<file path="src/rtl/pong_gfx_pkg.sv">
// Shared constants, state encoding and helpers for the pong graphics path.
package pong_gfx_pkg;

  localparam int SCREEN_W = 64;
  localparam int SCREEN_H = 32;
  localparam int X_W      = 6;
  localparam int Y_W      = 5;
  localparam int COL_W    = 3;
  localparam int NUM_PIX  = SCREEN_W * SCREEN_H;

  localparam logic [COL_W-1:0] COL_BLACK = 3'b000;
  localparam logic [COL_W-1:0] COL_WHITE = 3'b111;

  typedef enum logic [1:0] {
    IDLE   = 2'd0,
    LOCKED = 2'd1,
    CLEAR  = 2'd2
  } arb_state_e;

  // Bits needed to index n items; never less than one.
  function automatic int idx_w(input int n);
    return (n > 1) ? $clog2(n) : 1;
  endfunction

endpackage

</file>
<file path="src/rtl/vga_plot_arbiter_if.sv">
// Requester-side pixel bus plus the registered VGA write port of the arbiter.
interface vga_plot_arbiter_if #(
  parameter int NUM_REQ = 3
);
  import pong_gfx_pkg::*;

  logic [NUM_REQ-1:0]       req_valid;
  logic [NUM_REQ-1:0]       req_last;
  logic [NUM_REQ*X_W-1:0]   req_x;
  logic [NUM_REQ*Y_W-1:0]   req_y;
  logic [NUM_REQ*COL_W-1:0] req_colour;
  logic [NUM_REQ-1:0]       req_ready;
  logic [X_W-1:0]           x;
  logic [Y_W-1:0]           y;
  logic [COL_W-1:0]         colour;
  logic                     plot;
  logic                     busy;

  // Drawing side: renderers driving beats and watching the adapter port.
  modport master (
    output req_valid, req_last, req_x, req_y, req_colour,
    input  req_ready, x, y, colour, plot, busy
  );

  // Arbiter side.
  modport slave (
    input  req_valid, req_last, req_x, req_y, req_colour,
    output req_ready, x, y, colour, plot, busy
  );

endinterface

</file>
<file path="src/rtl/vga_plot_arbiter_rr_pick.sv">
// Round-robin picker: first set request at or above i_ptr, wrapping to 0.
module rr_pick #(
  parameter int NUM_REQ = 3,
  parameter int IDX_W   = pong_gfx_pkg::idx_w(NUM_REQ)
) (
  input  logic [NUM_REQ-1:0] i_req,
  input  logic [IDX_W-1:0]   i_ptr,
  output logic [NUM_REQ-1:0] o_gnt,
  output logic [IDX_W-1:0]   o_idx
);

  logic             w_found;
  logic [IDX_W:0]   w_sum;
  logic [IDX_W-1:0] w_j;

  // Walk the requesters in priority order starting at the pointer.
  always_comb begin
    o_gnt   = '0;
    o_idx   = '0;
    w_found = 1'b0;
    w_sum   = '0;
    w_j     = '0;
    for (int k = 0; k < NUM_REQ; k++) begin
      w_sum = {1'b0, i_ptr} + (IDX_W+1)'(k);
      if (w_sum >= (IDX_W+1)'(NUM_REQ)) w_sum = w_sum - (IDX_W+1)'(NUM_REQ);
      w_j = w_sum[IDX_W-1:0];
      if (!w_found && i_req[w_j]) begin
        o_gnt[w_j] = 1'b1;
        o_idx      = w_j;
        w_found    = 1'b1;
      end
    end
  end

endmodule

</file>
<file path="src/rtl/vga_plot_arbiter.sv">
// Shares the VGA pixel-write port among NUM_REQ renderers. Round-robin in
// IDLE, burst lock until req_last (or an owner idle timeout), one registered
// pixel per clock. Optional macro VGA_CLEAR_EN adds a full-screen black sweep
// after reset before any requester is served.
module vga_plot_arbiter
  import pong_gfx_pkg::*;
#(
  parameter int NUM_REQ      = 3,
  parameter int LOCK_TIMEOUT = 16
) (
  input logic               clk,
  input logic               reset,
  vga_plot_arbiter_if.slave bus
);

  localparam int IDX_W = idx_w(NUM_REQ);
  localparam int TW    = idx_w(LOCK_TIMEOUT);

`ifdef VGA_CLEAR_EN
  localparam int         CLR_W     = $clog2(NUM_PIX) + 1;
  localparam arb_state_e RST_STATE = CLEAR;
`else
  localparam arb_state_e RST_STATE = IDLE;
`endif

  arb_state_e       r_state, w_nxt_state;
  logic [IDX_W-1:0] r_owner, w_nxt_owner;
  logic [IDX_W-1:0] r_rr_ptr, w_nxt_ptr;
  logic [TW-1:0]    r_tcnt, w_nxt_tcnt;
`ifdef VGA_CLEAR_EN
  logic [CLR_W-1:0] r_clr_cnt, w_nxt_clr;
  logic             w_clr_done;
`endif

  logic [X_W-1:0]   r_x;
  logic [Y_W-1:0]   r_y;
  logic [COL_W-1:0] r_col;
  logic             r_plot;

  logic [NUM_REQ-1:0] w_pick_gnt, w_gnt;
  logic [IDX_W-1:0]   w_pick_idx, w_idx;
  logic               w_acc, w_last;

  logic [X_W-1:0]   w_x   [NUM_REQ];
  logic [Y_W-1:0]   w_y   [NUM_REQ];
  logic [COL_W-1:0] w_col [NUM_REQ];

  for (genvar g = 0; g < NUM_REQ; g++) begin : g_unpack
    assign w_x[g]   = bus.req_x[g*X_W +: X_W];
    assign w_y[g]   = bus.req_y[g*Y_W +: Y_W];
    assign w_col[g] = bus.req_colour[g*COL_W +: COL_W];
  end

  function automatic logic [IDX_W-1:0] ptr_inc(input logic [IDX_W-1:0] p);
    return (p == IDX_W'(NUM_REQ-1)) ? '0 : p + 1'b1;
  endfunction

  rr_pick #(.NUM_REQ(NUM_REQ), .IDX_W(IDX_W)) u_pick (
    .i_req (bus.req_valid),
    .i_ptr (r_rr_ptr),
    .o_gnt (w_pick_gnt),
    .o_idx (w_pick_idx)
  );

  // Grant: locked owner, else round-robin pick; nothing while in reset/clear.
  always_comb begin
    w_gnt = '0;
    w_idx = r_owner;
    case (r_state)
      LOCKED:  w_gnt[r_owner] = 1'b1;
      IDLE: begin
        w_gnt = w_pick_gnt;
        w_idx = w_pick_idx;
      end
      default: w_gnt = '0;
    endcase
    if (reset) w_gnt = '0;
  end

  assign w_acc  = |(bus.req_valid & w_gnt);
  assign w_last = bus.req_last[w_idx];

`ifdef VGA_CLEAR_EN
  // Sweep runs one count past the last pixel so busy covers its plot cycle.
  assign w_clr_done = (r_clr_cnt == CLR_W'(NUM_PIX));
`endif

  // Next-state: lock on multi-beat bursts, release on last beat or timeout.
  always_comb begin
    w_nxt_state = r_state;
    w_nxt_owner = r_owner;
    w_nxt_ptr   = r_rr_ptr;
    w_nxt_tcnt  = r_tcnt;
`ifdef VGA_CLEAR_EN
    w_nxt_clr   = r_clr_cnt;
`endif
    case (r_state)
      IDLE: begin
        if (w_acc) begin
          if (w_last) begin
            w_nxt_ptr = ptr_inc(w_idx);
          end else begin
            w_nxt_state = LOCKED;
            w_nxt_owner = w_idx;
            w_nxt_tcnt  = '0;
          end
        end
      end
      LOCKED: begin
        if (w_acc) begin
          w_nxt_tcnt = '0;
          if (w_last) begin
            w_nxt_state = IDLE;
            w_nxt_ptr   = ptr_inc(r_owner);
          end
        end else if (r_tcnt == TW'(LOCK_TIMEOUT-1)) begin
          // Owner went quiet too long; hand the port back without plotting.
          w_nxt_state = IDLE;
          w_nxt_ptr   = ptr_inc(r_owner);
          w_nxt_tcnt  = '0;
        end else begin
          w_nxt_tcnt = r_tcnt + 1'b1;
        end
      end
`ifdef VGA_CLEAR_EN
      CLEAR: begin
        if (w_clr_done) begin
          w_nxt_state = IDLE;
          w_nxt_clr   = '0;
        end else begin
          w_nxt_clr = r_clr_cnt + 1'b1;
        end
      end
`endif
      default: w_nxt_state = IDLE;
    endcase
  end

  // Arbitration state registers.
  always_ff @(posedge clk) begin
    if (reset) begin
      r_state   <= RST_STATE;
      r_owner   <= '0;
      r_rr_ptr  <= '0;
      r_tcnt    <= '0;
`ifdef VGA_CLEAR_EN
      r_clr_cnt <= '0;
`endif
    end else begin
      r_state   <= w_nxt_state;
      r_owner   <= w_nxt_owner;
      r_rr_ptr  <= w_nxt_ptr;
      r_tcnt    <= w_nxt_tcnt;
`ifdef VGA_CLEAR_EN
      r_clr_cnt <= w_nxt_clr;
`endif
    end
  end

  // Registered pixel port: accepted beat (or clear pixel) shows up next clk.
  always_ff @(posedge clk) begin
    if (reset) begin
      r_x    <= '0;
      r_y    <= '0;
      r_col  <= COL_BLACK;
      r_plot <= 1'b0;
    end else begin
      r_plot <= 1'b0;
      if (w_acc) begin
        r_x    <= w_x[w_idx];
        r_y    <= w_y[w_idx];
        r_col  <= w_col[w_idx];
        r_plot <= 1'b1;
      end
`ifdef VGA_CLEAR_EN
      if (r_state == CLEAR && !w_clr_done) begin
        r_x    <= r_clr_cnt[X_W-1:0];
        r_y    <= r_clr_cnt[X_W +: Y_W];
        r_col  <= COL_BLACK;
        r_plot <= 1'b1;
      end
`endif
    end
  end

  assign bus.req_ready = w_gnt;
  assign bus.x         = r_x;
  assign bus.y         = r_y;
  assign bus.colour    = r_col;
  assign bus.plot      = r_plot;
  assign bus.busy      = (r_state != IDLE);

endmodule

</file>
<file path="src/flat_wrapper.sv">
// flat-port wrapper written by rule: the top's interface ports become plain ports
module vga_plot_arbiter_flat import pong_gfx_pkg::*;
#(
  parameter int NUM_REQ      = 3,
  parameter int LOCK_TIMEOUT = 16
)
  (clk, reset, bus_req_valid, bus_req_last, bus_req_x, bus_req_y, bus_req_colour, bus_req_ready, bus_x, bus_y, bus_colour, bus_plot, bus_busy);
  vga_plot_arbiter_if #(.NUM_REQ(NUM_REQ)) bus_i ();
  input logic clk;
  input logic reset;
  input wire logic [$bits(bus_i.req_valid)-1:0] bus_req_valid;
  input wire logic [$bits(bus_i.req_last)-1:0] bus_req_last;
  input wire logic [$bits(bus_i.req_x)-1:0] bus_req_x;
  input wire logic [$bits(bus_i.req_y)-1:0] bus_req_y;
  input wire logic [$bits(bus_i.req_colour)-1:0] bus_req_colour;
  output wire logic [$bits(bus_i.req_ready)-1:0] bus_req_ready;
  output wire logic [$bits(bus_i.x)-1:0] bus_x;
  output wire logic [$bits(bus_i.y)-1:0] bus_y;
  output wire logic [$bits(bus_i.colour)-1:0] bus_colour;
  output wire logic [$bits(bus_i.plot)-1:0] bus_plot;
  output wire logic [$bits(bus_i.busy)-1:0] bus_busy;
  assign bus_i.req_valid = bus_req_valid;
  assign bus_i.req_last = bus_req_last;
  assign bus_i.req_x = bus_req_x;
  assign bus_i.req_y = bus_req_y;
  assign bus_i.req_colour = bus_req_colour;
  assign bus_req_ready = bus_i.req_ready;
  assign bus_x = bus_i.x;
  assign bus_y = bus_i.y;
  assign bus_colour = bus_i.colour;
  assign bus_plot = bus_i.plot;
  assign bus_busy = bus_i.busy;
  vga_plot_arbiter #(.NUM_REQ(NUM_REQ), .LOCK_TIMEOUT(LOCK_TIMEOUT)) u_core (.clk(clk), .reset(reset), .bus(bus_i));
endmodule
</file>
<file path="config.mk">
export PLATFORM = asap7
export DESIGN_NAME = vga_plot_arbiter_flat
export DESIGN_NICKNAME = d
export VERILOG_FILES = /design/src/rtl/pong_gfx_pkg.sv /design/src/rtl/vga_plot_arbiter_if.sv /design/src/rtl/vga_plot_arbiter_rr_pick.sv /design/src/rtl/vga_plot_arbiter.sv /design/src/flat_wrapper.sv
export SDC_FILE = /design/constraint.sdc
export NUM_CORES = 1
export LEC_CHECK = 0
export ABC_AREA = 1
export ABC_CLOCK_PERIOD_IN_PS = 430
export BUFFER_PORTS_ARGS = -buffer_cell BUFx2_ASAP7_75t_R
export CAP_MARGIN = 10
export CORE_MARGIN = 1.5
export CORE_UTILIZATION = 36
export CORNER = TC
export DETAILED_ROUTE_END_ITERATION = 8
export PLACE_DENSITY = 0.68
export RECOVER_POWER = 100
export SKIP_CTS_REPAIR_TIMING = 1
export SLEW_MARGIN = 5
export SYNTH_ARGS = -nofsm -noshare
export SYNTH_HDL_FRONTEND = slang
export SYNTH_SLANG_ARGS = --single-unit
</file>
<file path="constraint.sdc">
# times in ps, capacitances in fF
create_clock -name clk -period 430 [get_ports clk]
set_input_delay 86 -clock clk [delete_from_list [all_inputs] [get_ports clk]]
set_output_delay 86 -clock clk [all_outputs]
set_load 1 [all_outputs]
</file>
# Word-level counts from Yosys, hierarchy flattened
# Cells that the tools add are included.
# word_totals
reg_bits	25
latchBits	0
mem_bits_rw	0
mem_bits_ro	0
elab_cells	118
mem_count	0
# op_classes
addsub	8
multipliers	0
n_div	0
magnitude_cmp	13
eq_ne	9
shift	0
n_mux	59
n_bitwise	5
n_reduce_logical	16
# ops
op	n
$mux 2	19
$mux 3	6
$mux 4	4
$lt 2x3->1 const B	5
$bmux 6 s2	1
$mux 6	2
$mux 1	11
$bmux 5 s2	1
$mux 5	2
$bmux 1 s2	4
$demux 1 s2	4
$ge 2x1->1 const B	4
$pmux 2 s2	2
$pmux 4 s2	1
$bmux 3 s2	1
$ge 3x2->1 const B	2
$logic_and 1x1->1	6
$or 3x3->3	2
$pmux 3 s2	1
$reduce_and 3->1	2
$sub 2x2->2 const B	3
$reduce_and 5->1	1
$add 2x1->2 const B	2
$add 4x1->4 const B	1
19 further kinds	23

# Longest topological paths before layout
# Gate-level depths: netlist of the first run.
# logic_depth
depth_word	17
depth_mapped	17
depth_no_buf	14

# Hierarchy
# From an unflattened synthesis of the first run, not the netlist that was laid out.
# unflattened
hier_cells	264
area_unflattened_um2	30.589
# modules_own_cells
module	instances	cells_per_inst	area_each_um2	seq_area_each_um2
vga_plot_arbiter	1	227	26.142	6.998
rr_pick	1	37	4.447	0.000

# Worst setup path after synthesis of the first run
# No wires, ideal clock.
# synth_timing
kind	input to register
startpoint	in bus_req_valid[2]
endpoint	reg u_core.r_col[0] (netlist: u_core.bus.colour[0])
setup_time_ps	20.9
arrival_ps	388.7
slack_ps	20.4
stages	15
path_cell_list	BUFx3 -> INVx1 -> NOR3x1 -> NOR2x1 -> NAND2x1 -> NAND2x2 -> OAI21x1 -> OAI21x1 -> NOR3x1 -> AOI21x1 -> NAND2x2 -> INVx6 -> BUFx12f -> OAI21x1 -> AOI21x1
# synth_via
elab_chain_cells	14
word_cells_on_any_way	29
classes_between	20 x mux; 4 x bitwise; 5 x reduce/logical
# synth_lines
element	line	text
start: declaration	flat_wrapper.sv:11	input wire logic [$bits(bus_i.req_valid)-1:0] bus_req_valid;
$bmux 1 s2	vga_plot_arbiter_rr_pick.sv:27	if (!w_found && i_req[w_j]) begin
$mux 1 (not written as such)	vga_plot_arbiter_rr_pick.sv:27	
$mux 1	vga_plot_arbiter_rr_pick.sv:27	
$logic_not 1->1	vga_plot_arbiter_rr_pick.sv:27	
$logic_and 1x1->1	vga_plot_arbiter_rr_pick.sv:27	
$mux 1	vga_plot_arbiter_rr_pick.sv:27	
$logic_not 1->1	vga_plot_arbiter_rr_pick.sv:27	
$logic_and 1x1->1	vga_plot_arbiter_rr_pick.sv:27	
$mux 2	vga_plot_arbiter_rr_pick.sv:27	
$mux 2	vga_plot_arbiter.sv:69	case (r_state)
$not 2->3 (not written as such)	vga_plot_arbiter.sv:172	r_col <= w_col[w_idx];
$bmux 3 s2	vga_plot_arbiter.sv:172	
$mux 3 (not written as such) (2 in a row)	vga_plot_arbiter.sv:172	
end signal: assignment	vga_plot_arbiter.sv:172	
end: declaration	vga_plot_arbiter.sv:37	logic [COL_W-1:0] r_col;
# Several ways; a longest one is shown, not always the timed one. The select of a mux whose other input is x is not followed.
# A chain may end at the register's enable or synchronous reset.

# Worst setup path in the final report of the first run
# layout_timing
startpoint	reg u_core.r_rr_ptr[1]
endpoint	out bus_req_ready[1]
# layout_via
elab_chain_cells	13
word_cells_on_any_way	45
classes_between	5 x add/sub; 9 x order compare; 22 x mux; 2 x bitwise; 7 x reduce/logical
# layout_lines
element	line	text
start: declaration	vga_plot_arbiter.sv:28	logic [IDX_W-1:0] r_rr_ptr, w_nxt_ptr;
start signal: assignment	vga_plot_arbiter.sv:152	r_rr_ptr <= w_nxt_ptr;
$add 2x1->3 (tied with other cells)	vga_plot_arbiter_rr_pick.sv:24	w_sum = {1'b0, i_ptr} + (IDX_W+1)'(k);
$ge 3x2->1 (tied with other cells)	vga_plot_arbiter_rr_pick.sv:25	if (w_sum >= (IDX_W+1)'(NUM_REQ)) w_sum = w_sum - (IDX_W+1)'(NUM_REQ);
$mux 2 (tied with other cells)	vga_plot_arbiter_rr_pick.sv:25	
$lt 2x3->1 (not written as such) (tied with other cells)	vga_plot_arbiter_rr_pick.sv:28	o_gnt[w_j] = 1'b1;
$logic_and 1x1->1 (not written as such) (tied with other cells)	vga_plot_arbiter_rr_pick.sv:28	
$mux 1 (not written as such) (tied with other cells)	vga_plot_arbiter_rr_pick.sv:28	
$demux 1 s2 (tied with other cells)	vga_plot_arbiter_rr_pick.sv:28	
$or 3x3->3 (no line) / $mux 1 (equally long branches)	n/a	
$mux 3 / $logic_not 1->1 (equally long branches)	vga_plot_arbiter_rr_pick.sv:27	
$or 3x3->3 (no line) / $logic_and 1x1->1 (equally long branches)	n/a	
$mux 3 (*)	vga_plot_arbiter_rr_pick.sv:27	
$pmux 3 s2 (*)	vga_plot_arbiter.sv:69	
$mux 3 (*)	vga_plot_arbiter.sv:77	if (reset) w_gnt = '0;
end: declaration	flat_wrapper.sv:16	output wire logic [$bits(bus_i.req_ready)-1:0] bus_req_ready;
# Mark *: on every way between the ends. The rest lies on a longest branch, timed or not. The select of a mux whose other input is x is not followed.

==> run summary, run 1 <==
- **result of the run** finished with violations
- **violated checks** negative setup slack
- **post-synthesis adder-cell area fraction** 0
- **Sequential Power Share** 0.193
- **Root Buffer** BUFx2_ASAP7_75t_R
- **unique cell type count in the Yosys netlist** 27
- **number of port buffers** 68
- **H-tree levels** 1
- **Net Count, Synth** 329
- **Crit Path Class** flop to output pin
- **Post-Syn Area per Cell** 0.113 um2
- **# placed instances** 408
- **area overhead of the layout relative to synthesis** 29.9%
- **data required time at the worst endpoint** 344 ps
- **placer congestion estimate** 0.495
- **fraction of layout instances using a drive strength above 1** 0.358
- **grt ovf** 0
- **Net count, final** 420
- **total power** 0.655 mW
- **unrepaired setup endpoints after global routing** yes
- **fraction of the mapped netlist area in compound gates** 0.247
- **crit start category** flop
- **drt via density** 6.08
- **ports placed on the boundary** 69
- **overall via count from detail_route** 2,659
- **aggregate negative setup slack** -28.5 ps
- **fin. max-slew vios** 0
- **proportion of synthesized chip area in sequential cells** 0.222
- **area inside the core boundary** 85.8 um2
- **DRC marker count from the first detailed-route iteration** 34
- **time the worst path needs with I/O delays and setup** 440 ps
- **final-report setup violation count** 8
- **clock latency reported for the late side of the worst-skew pair** 50 ps
- **fillcell total** 469
- **remaining routing DRC violations** 0
- **peak ir drop on the vdd network** 4260 uV
- **via count of the first global-routing pass** 2,431
- **count of maximum capacitance violations** 0
- **synthesized area** 31.6 um2
- **total net switching power** 0.318 mW
- **# rows** 34
- **Post-Layout Inst Area** 41.0 um2
- **clock tree from TritonCTS** built
- **flops & latches, synth** 24
- **die span in y** 12.4 um
- **xor and xnor area share after synthesis** 0.0102
- **timing-limited maximum frequency** 2270 MHz
- **Area after DPL** 38.0 um2
- **class of the tightest hold or removal check** flop to flop
- **simple-gate share of the synthesized area** 0.393
- **maximum clock path buffer count** 2
- **WL final** 748 um
- **Overall Global Routing Usage** 0.0542
- **die width** 12.4 um
- **post-route clock skew** 4.35 ps
- **relative max-transition margin** 0.742
- **diodes inserted** 0
- **arrival time of data at the critical path endpoint** 354 ps
- **Yosys warning count** 1
- **maximum fanout along the worst path** 4
- **fraction of power consumed by the clock network** 0.049
- **count of mapped cells out of synthesis** 279
- **power density over the cells** 16,000 nW/um2
- **post-detailed-route wirelength per cell** 1.71 um
- **Leak Pwr** 36.4 nW
- **number of detailed-routing iterations run before antenna repair** 4
- **worst hold slack** 50.6 ps
- **global-route wire length before repair** 1110 um
- **overall die area** 153 um2
- **number of cells in the finished layout apart from fillers** 437
- **initial core utilization** 0.368
- **worst-margin pin slew** 82.6 ps
- **worst path setup slack after routing** -10.4 ps
- **endpoint class of the critical path** output pin
- **multi-input combinational cell area** 20.7 um2
- **clock-pin slew on the worst setup and hold paths** 42 ps
- **number of endpoints with negative hold slack in the final report** 0
- **number of routed nets with antenna violations** 0
- **share of total power consumed by net switching** 0.485
- **post-DP HPWL** 577 um
- **maximum number of pins on one net before global-route repair** 29
- **share of power burned in combinational logic** 0.759
- **main combinational cell family by area after synthesis** simple AND/OR/NAND/NOR gates
- **combined flip-flop and latch cell area** 7.03 um2
- **crit share post-route** 1.02
- **design internal power** 0.337 mW
- **clock buffer count from CTS** 3
- **CTS Sinks** 24
-- per-stage QoR --
step | worst slack, ps | utilization
2_1_floorplan | 20.4 | -
3_3_place_gp | 2.46 | 0.443
3_5_place_dp | -5.34 | 0.443
4_1_cts | -45.2 | 0.446
5_1_grt | -23.7 | 0.478
6_report | -10.4 | 0.478
-- cells in the final DEF (no fill, tap or decap) --
cell / n
BUFx2_ASAP7_75t_R: 69
INVx1_ASAP7_75t_R: 43
AND3x1_ASAP7_75t_R: 38
AOI21x1_ASAP7_75t_R: 33
BUFx3_ASAP7_75t_R: 29
OAI21x1_ASAP7_75t_R: 26
DFFHQNx1_ASAP7_75t_R: 22
NOR2x1_ASAP7_75t_R: 21
NAND3x1_ASAP7_75t_R: 16
NAND2x1_ASAP7_75t_R: 14
OR3x1_ASAP7_75t_R: 12
BUFx6f_ASAP7_75t_R: 8
NAND2x2_ASAP7_75t_R: 5
AND2x2_ASAP7_75t_R: 4
INVx5_ASAP7_75t_R: 3
NOR3x1_ASAP7_75t_R: 3
AO221x1_ASAP7_75t_R: 3
OA21x2_ASAP7_75t_R: 3
NOR2x2_ASAP7_75t_R: 2
AND5x1_ASAP7_75t_R: 2
INVx2_ASAP7_75t_R: 2
AO21x1_ASAP7_75t_R: 2
XOR2x2_ASAP7_75t_R: 2
DFFHQNx2_ASAP7_75t_R: 2
OR5x1_ASAP7_75t_R: 1
NOR3x2_ASAP7_75t_R: 1
INVx6_ASAP7_75t_R: 1
OR4x1_ASAP7_75t_R: 1
BUFx4f_ASAP7_75t_R: 1
-- power groups by stage --
stage	logic (mW)	registers, mW	clock network [mW]
6_report	0.497	0.126	0.0319
5_1_grt	0.521	0.128	0.0346
4_1_cts	0.435	0.126	0.0328
3_5_place_dp	0.433	0.130	0
3_3_place_gp	0.431	0.130	0
2_1_floorplan	0.381	0.122	0
-- per-layer routing --
metal	share of wire	GRT usage	routed length, um	vias to the layer above
M1	-	-	-	1103
M2	0.39	0.130	289	1381
M3	0.45	0.102	338	141
M4	0.11	0.0175	82	34
M5	0.051	0.0151	38	0
M6	0	0	0	0
M7	0	0	0	-
-- cells by family after synthesis --
kind of cell / after synthesis
compound gates: 67
xor+xnor: 2
buf+inv: 66
flops: 24
simple gates: 120
-- worst max-delay path: stages (launching register included) --
cell and delay [ps]:
DFFHQNx2_ASAP7_75t_R 88, BUFx6f_ASAP7_75t_R 30, NOR2x1_ASAP7_75t_R 18, NAND2x1_ASAP7_75t_R 13, NAND2x1_ASAP7_75t_R 13, NOR2x1_ASAP7_75t_R 14, NOR2x1_ASAP7_75t_R 17, AOI21x1_ASAP7_75t_R 13
AOI21x1_ASAP7_75t_R 23, NOR2x2_ASAP7_75t_R 23, NAND2x1_ASAP7_75t_R 18, INVx1_ASAP7_75t_R 13, BUFx3_ASAP7_75t_R 20
-- final cells by class --
cell class | instances | share of cell area
clock buffers | 4 | 0.00818
inverters | 47 | 0.0551
multi-input cells | 189 | 0.505
flip-flops and latches | 24 | 0.171
well taps | 68 | 0.0484
repair buffers | 103 | 0.208
repair inverters | 2 | 0.00391
-- synthesized netlist by cell type, drive strengths merged --
cell type / n / area share
AND2: 4 / 0.011
AND3: 38 / 0.11
AND5: 2 / 0.0074
AO21: 2 / 0.0055
AO221: 3 / 0.014
AOI21: 33 / 0.12
BUF: 19 / 0.056
DFFHQN: 24 / 0.22
INV: 47 / 0.072
NAND2: 19 / 0.060
NAND3: 16 / 0.081
NOR2: 23 / 0.067
NOR3: 4 / 0.020
OA21: 3 / 0.0097
OAI21: 26 / 0.096
OR3: 12 / 0.033
OR4: 1 / 0.0032
OR5: 1 / 0.0037
XOR2: 2 / 0.010
-- final timing paths --
check                  startpoint                   end  slack [ps]  depth (start not counted)
max reg2reg    u_core.r_rr_ptr[1]       u_core.bus.y[1]          -2                         15
max            u_core.r_rr_ptr[1]      bus_req_ready[1]         -10                         12
min reg2reg  u_core.bus.colour[0]  u_core.bus.colour[0]          51                          1
min          u_core.bus.colour[0]  u_core.bus.colour[0]          51                          1
-- flip-flops by register name, summed over array words and instances, names as in the netlist --
name and count:
u_core.bus.x 6, u_core.r_tcnt 4, u_core.r_state 1, u_core.bus.colour 3, u_core.bus.plot 1, u_core.r_owner 2, u_core.bus.y 5, u_core.r_rr_ptr 2
(Power assumes the default switching activity.)
==> run 2, diff against run 1 <==
--- a/config.mk
+++ b/config.mk
@@ -13,7 +13,6 @@
 export CORE_UTILIZATION = 36
 export CORNER = TC
 export DETAILED_ROUTE_END_ITERATION = 8
-export PLACE_DENSITY = 0.68
 export RECOVER_POWER = 100
 export SKIP_CTS_REPAIR_TIMING = 1
 export SLEW_MARGIN = 5
==> run 2 against run 1 <==
The flow still finishes with violations (negative setup slack). Critical path type unchanged. Utilization fell by 0.39 points. Maximum frequency grew 1.8%. Sequential share of layout area rose by 0.14 points. Count of clock-buffer cells in the layout fell by 1. Worst setup slack improved by 7.8 ps. Total power down 2.2%. Register-to-register slack improved by 17 ps.
==> run summary, run 2 (synthesis gave the netlist of run 1 again) <==
- **result of the run** finished with violations
- **violated checks** negative setup slack
- **worst hold slack** 51.3 ps, +0.607 ps
- **Hold Path Cell Cnt** 1, unchanged
- **family with the most delay on the worst path** flip-flops
- **clock-pin slew on the worst setup and hold paths** 44 ps, +2 ps
- **remaining routing DRC violations** 0, unchanged
- **Net count, final** 415, -1.2%
- **Post-Layout Inst Area** 40.7 um2, -0.82%
- **most prevalent standard cell on the critical path** AOI21x1_ASAP7_75t_R
- **placer congestion estimate** 0.529, +6.9%
- **final-report setup violation count** 1, -7
- **share of power burned in combinational logic** 0.757, -0.002
- **drt via density** 6.22, +2.2%
- **post-detailed-route wirelength per cell** 1.78 um, +3.9%
- **Area after DPL** 37.7 um2, -0.61%
- **data required time at the worst endpoint** 344 ps, about the same
- **maximum fanout along the worst path** 5, +1
- **Endpoint, Worst Hold** u_core.bus.y[4]
- **clock buffer count from CTS** 3, unchanged
- **total net switching power** 0.317 mW, -0.12%
- **overall via count from detail_route** 2,687, +1.1%
- **ports placed on the boundary** 69, unchanged
- **number of cell instances on the worst register-to-register path** 16, +1
- **peak ir drop on the vdd network** 3980 uV, -6.7%
- **Overall Global Routing Usage** 0.0568, +0.00258
- **max reg flops** 6, unchanged
- **multi-input combinational cell area** 21.0 um2, +1.2%
- **maximum clock path buffer count** 2, unchanged
- **endpoint class of the critical path** output pin
- **power density over the cells** 15,800 nW/um2, -1.4%
- **worst path setup slack after routing** -2.68 ps, +7.76 ps
- **worst-margin pin slew** 83.4 ps, +0.716 ps
- **class of the tightest hold or removal check** flop to flop
- **fillcell total** 493, +5.1%
- **total power** 0.641 mW, -2.2%
- **number of routed nets with antenna violations** 0, unchanged
- **global-route wire length before repair** 1140 um, +3.3%
- **relative max-transition margin** 0.739, -0.00224
- **die span in y** 12.4 um, unchanged
- **number of endpoints with negative hold slack in the final report** 0, unchanged
- **WL final** 768 um, +2.7%
- **crit start category** flop
- **CP Cell Sequence** INVx5 > NAND2x2 > AOI21x1 > INVx2 > NAND2x1 > NOR2x1 > AOI21x1 > AOI21x1 > NOR2x2 > NAND2x1 > INVx1 > BUFx3
- **share of total power consumed by net switching** 0.496, +0.0102
- **# rows** 34, unchanged
- **buffer and inverter count on the worst path** 4, +1
- **Crit Path Class** flop to output pin
- **post-route clock skew** 5.12 ps, +0.779 ps
- **timing-limited maximum frequency** 2310 MHz, +1.8%
- **delay of the slowest cell on the worst path** 89 ps, about the same
- **R2R Path Start** u_core.r_rr_ptr[1]
- **overall die area** 153 um2, unchanged
- **diodes inserted** 0, unchanged
- **clock latency reported for the late side of the worst-skew pair** 51 ps, about the same
- **via count of the first global-routing pass** 2,427, -0.16%
- **arrival time of data at the critical path endpoint** 347 ps, -8 ps
- **top library cells by usage in the layout, fill and taps aside** BUFx2_ASAP7_75t_R, INVx1_ASAP7_75t_R, AND3x1_ASAP7_75t_R
- **Hold Crit Start** u_core.bus.y[4]
- **Leak Pwr** 35.6 nW, -2.3%
- **count of maximum capacitance violations** 0, unchanged
- **maximum number of pins on one net before global-route repair** 29, unchanged
- **design internal power** 0.323 mW, -4.1%
- **grt ovf** 0, unchanged
- **H-tree levels** 1, unchanged
- **CTS Sinks** 24, unchanged
- **fraction of layout instances using a drive strength above 1** 0.357, -0.000581
- **combined flip-flop and latch cell area** 7.03 um2, unchanged
- **Root Buffer** BUFx2_ASAP7_75t_R
- **initial core utilization** 0.368, unchanged
- **Setup WS pre-CTS** -0.537 ps, +4.80 ps
- **most common library cell in the layout ignoring fill and taps** BUFx2_ASAP7_75t_R
- **die width** 12.4 um, unchanged
- **clock tree from TritonCTS** built
- **critical-path cell with the highest stage delay** DFFHQNx2_ASAP7_75t_R
- **DRC marker count from the first detailed-route iteration** 38, +12%
- **timing startpoint of the critical path** u_core.r_rr_ptr[1]
- **r2r endpoint** u_core.bus.colour[1]
- **area inside the core boundary** 85.8 um2, unchanged
- **unrepaired setup endpoints after global routing** yes
- **area overhead of the layout relative to synthesis** 28.8%
- **post-DP HPWL** 593 um, +2.8%
- **fin. max-slew vios** 0, unchanged
- **crit share post-route** 1.01, -0.0180
- **Sequential Power Share** 0.197, +0.004
- **number of detailed-routing iterations run before antenna repair** 3, -1
- **internal reg-to-reg setup slack** 15 ps, +17 ps
- **number of port buffers** 68, unchanged
- **time the worst path needs with I/O delays and setup** 433 ps, -7.76 ps
- **fraction of power consumed by the clock network** 0.046, -0.003
-- run 2: cell count changes in the layout (fill, tap and decap cells not counted), sizes merged --
| cell | change |
|---|---|
| BUF | -5 |
-- run 2: routing by layer --
metal	vias to the layer above	GRT usage	routed length, um
M7	-	0	0
M6	0	0	0
M5	0	0.0186	40
M4	34	0.0212	82
M3	143	0.103	346
M2	1418	0.136	297
M1	1092	-	-
-- run 2: stage by stage --
stage	instances	setup TNS, ps	util
2_1_floorplan	279	0	-
3_3_place_gp	406	0	0.440
3_5_place_dp	406	-0.537	0.440
4_1_cts	410	-88.3	0.443
5_1_grt	432	-29.1	0.474
6_report	432	-2.68	0.474
-- run 2: worst max path at each step --
| stage | end | slack (ps) | cells after the start |
|---|---|---|---|
| 6_report | bus_req_ready[1] | -3 | 12 |
| 5_1_grt | bus_req_ready[1] | -20 | 12 |
| 4_1_cts | bus_req_ready[1] | -47 | 11 |
| 3_5_place_dp | u_core.bus.y[1] | -0.5 | 14 |
| 3_3_place_gp | u_core.bus.x[4] | 2 | 14 |
| 2_1_floorplan | u_core.bus.colour[0] | 20 | 15 |
-- run 2: power by group through the flow --
stage                     clock network (mW)  logic [mW]  registers (mW)
after detailed placement                   0       0.432           0.129
after global routing                  0.0322       0.510           0.128
after global placement                     0       0.429           0.130
after floorplan                            0       0.381           0.122
final                                 0.0295       0.485           0.126
after CTS                             0.0299       0.432           0.126
-- run 2: final cells by class --
type | count | area share
multi-input combinational | 189 | 0.516
tap | 68 | 0.0488
timing repair inverter | 1 | 0.00215
clock inverter | 1 | 0.00179
sequential | 24 | 0.173
inverter | 47 | 0.0556
clock buffer | 3 | 0.00538
timing repair buffer | 99 | 0.198
==> run 3, diff against run 2 <==
==> constraint.sdc (replaced) <==
# times in ps, capacitances in fF
create_clock -name clk -period 430 [get_ports clk]
set_input_delay 43 -clock clk [delete_from_list [all_inputs] [get_ports clk]]
set_output_delay 43 -clock clk [all_outputs]
set_load 1 [all_outputs]
==> run 3 against run 2 <==
The flow now finishes without violations. Critical path depth shrank 1. Sequential share of layout area grew 0.87 points. Final area shrank 5.0%. Worst setup slack gained 20 ps. Via count shrank 4.0%. Utilization shrank 2.4 points. Clock power is essentially flat. Largest cell class unchanged. Highest routed layer unchanged.
==> run summary, run 3 (synthesis gave the netlist of run 1 again) <==
- **result of the run** finished clean
- **peak ir drop on the vdd network** 3490 uV, -12%
- **M2 WL** 278 um, -6.4%
- **Endpoint, Worst Hold** u_core.r_rr_ptr[1]
- **Crit Path Class** flop to output pin
- **time the worst path needs with I/O delays and setup** 413 ps, -19.5 ps
- **global-route wire length before repair** 1150 um, +0.96%
- **fin. max-slew vios** 0, unchanged
- **post-route clock skew** 6.93 ps, +1.81 ps
- **design internal power** 0.298 mW, -7.8%
- **die width** 12.4 um, unchanged
- **WL final** 728 um, -5.2%
- **number of port buffers** 68, unchanged
- **aggregate negative setup slack** 0 ps, +2.68 ps
- **Overall Global Routing Usage** 0.0570, +0.000181
- **internal reg-to-reg setup slack** 17 ps, +2 ps
- **die span in y** 12.4 um, unchanged
- **CP Cell Sequence** NAND2x1 > AOI21x1 > INVx2 > NAND2x1 > NOR2x1 > AOI21x1 > AOI21x1 > NOR2x2 > NAND2x1 > INVx1 > BUFx2
- **Leak Pwr** 32.4 nW, -9.1%
- **buffer and inverter count on the worst path** 3, -1
- **maximum clock path buffer count** 2, unchanged
- **Setup WS pre-CTS** 6.42 ps, +6.95 ps
- **number of routed nets with antenna violations** 0, unchanged
- **number of cell instances on the worst register-to-register path** 13, -3
- **share of power burned in combinational logic** 0.744, -0.013
- **R2R Path Start** u_core.r_rr_ptr[1]
- **H-tree levels** 1, unchanged
- **r2r endpoint** u_core.bus.y[1]
- **area overhead of the layout relative to synthesis** 22.4%
- **remaining routing DRC violations** 0, unchanged
- **placer congestion estimate** 0.518, -2.1%
- **overall via count from detail_route** 2,579, -4.0%
- **top library cells by usage in the layout, fill and taps aside** BUFx2_ASAP7_75t_R, INVx1_ASAP7_75t_R, AND3x1_ASAP7_75t_R
- **worst path setup slack after routing** 16.8 ps, +19.5 ps
- **worst hold slack** 22.1 ps, -29.2 ps
- **delay of the slowest cell on the worst path** 83 ps, -6 ps
- **clock buffer count from CTS** 3, unchanged
- **share of total power consumed by net switching** 0.505, +0.00941
- **detailed-routed wire length on M4** 84 um, +2.4%
- **family with the most delay on the worst path** simple AND/OR/NAND/NOR gates
- **max reg flops** 6, unchanged
- **final-report setup violation count** 0, -1
- **Sequential Power Share** 0.207, +0.010
- **most common library cell in the layout ignoring fill and taps** BUFx2_ASAP7_75t_R
- **CTS Sinks** 24, unchanged
- **Net count, final** 399, -3.9%
- **routed length on M3** 326 um, -5.8%
- **Hold Crit Start** reset
- **grt ovf** 0, unchanged
- **number of cells in the finished layout apart from fillers** 416, -3.7%
- **Hold Path Cell Cnt** 2, +1
- **data required time at the worst endpoint** 387 ps, +43 ps
- **critical-path cell with the highest stage delay** DFFHQNx2_ASAP7_75t_R
- **post-DP HPWL** 590 um, -0.52%
- **drt via density** 6.20, -0.33%
- **post-detailed-route wirelength per cell** 1.75 um, -1.6%
- **maximum fanout along the worst path** 4, -1
- **count of maximum capacitance violations** 0, unchanged
- **number of detailed-routing iterations run before antenna repair** 3, unchanged
- **overall die area** 153 um2, unchanged
- **timing-limited maximum frequency** 2420 MHz, +4.7%
- **power density over the cells** 15,600 nW/um2, -1.1%
- **maximum number of pins on one net before global-route repair** 29, unchanged
- **fillcell total** 502, +1.8%
- **fraction of power consumed by the clock network** 0.050, +0.004
- **via count of the first global-routing pass** 2,436, +0.37%
- **ports placed on the boundary** 69, unchanged
- **initial core utilization** 0.368, unchanged
- **worst-margin pin slew** 82.7 ps, -0.687 ps
- **Area after DPL** 37.5 um2, -0.62%
- **number of endpoints with negative hold slack in the final report** 0, unchanged
- **Root Buffer** BUFx2_ASAP7_75t_R
- **fraction of layout instances using a drive strength above 1** 0.310, -0.0468
- **top routing layer used** M5
- **class of the tightest hold or removal check** input pin to flop
- **relative max-transition margin** 0.742, +0.00215
- **area inside the core boundary** 85.8 um2, unchanged
- **clock tree from TritonCTS** built
- **crit share post-route** 0.961, -0.0454
- **DRC marker count from the first detailed-route iteration** 17, -55%
- **total power** 0.602 mW, -6.0%
- **Post-Layout Inst Area** 38.6 um2, -5.0%
- **core utilization of the finished layout** 0.451, -0.0236
- **unrepaired setup endpoints after global routing** yes
- **diodes inserted** 0, unchanged
- **clock latency reported for the late side of the worst-skew pair** 52 ps, +2 ps
- **crit start category** flop
- **clock-pin slew on the worst setup and hold paths** 47 ps, +2 ps
- **# rows** 34, unchanged
- **endpoint class of the critical path** output pin
- **# placed instances** 404, -0.49%
- **total net switching power** 0.304 mW, -4.3%
- **arrival time of data at the critical path endpoint** 370 ps, +23 ps
## run 3: metal layers
metal,vias to the layer above,track usage
M1,1062,-
M4,32,0.0223
M6,0,0
M5,0,0.0167
M7,-,0
M3,157,0.108
M2,1328,0.132
## run 3: worst max path at each step
stage / startpoint / end / slack (ps) / depth (start not counted)
3_3_place_gp: u_core.r_rr_ptr[1] / u_core.r_tcnt[0] / 13 / 14
5_1_grt: u_core.r_rr_ptr[0] / bus_req_ready[1] / -3 / 11
2_1_floorplan: u_core.r_rr_ptr[1] / u_core.bus.colour[0] / 46 / 15
6_report: u_core.r_rr_ptr[1] / bus_req_ready[1] / 17 / 11
3_5_place_dp: u_core.r_rr_ptr[1] / u_core.r_tcnt[0] / 6 / 13
4_1_cts: u_core.r_rr_ptr[1] / u_core.r_owner[1] / 1 / 13
## run 3: power groups by stage
stage / logic, mW / clock network, mW / registers (mW)
2_1_floorplan: 0.381 / 0 / 0.122
3_3_place_gp: 0.424 / 0 / 0.128
3_5_place_dp: 0.427 / 0 / 0.128
4_1_cts: 0.428 / 0.0309 / 0.124
5_1_grt: 0.473 / 0.0325 / 0.126
6_report: 0.448 / 0.0298 / 0.124
## run 3: worst register-to-register path, stage delays in order, from the launching register on
cell and delay, ps:
DFFHQNx2_ASAP7_75t_R 83, NAND2x1_ASAP7_75t_R 33, AOI21x1_ASAP7_75t_R 32, INVx2_ASAP7_75t_R 20, NAND2x1_ASAP7_75t_R 12, NOR2x1_ASAP7_75t_R 20, AOI21x1_ASAP7_75t_R 15, AOI21x1_ASAP7_75t_R 24
NOR2x2_ASAP7_75t_R 24, NAND3x1_ASAP7_75t_R 33, NAND2x2_ASAP7_75t_R 36, INVx6_ASAP7_75t_R 28, OAI21x1_ASAP7_75t_R 21, AOI21x1_ASAP7_75t_R 16
## run 3: area by class of cell
class | instances | area, um2 | share of cell area
timing repair buffer | 83 | 6.47 | 0.168
sequential | 24 | 7.01 | 0.182
tap | 68 | 1.98 | 0.0513
clock inverter | 1 | 0.0729 | 0.00189
multi-input combinational | 189 | 20.5 | 0.531
timing repair inverter | 1 | 0.0875 | 0.00226
clock buffer | 3 | 0.219 | 0.00566
inverter | 47 | 2.26 | 0.0585
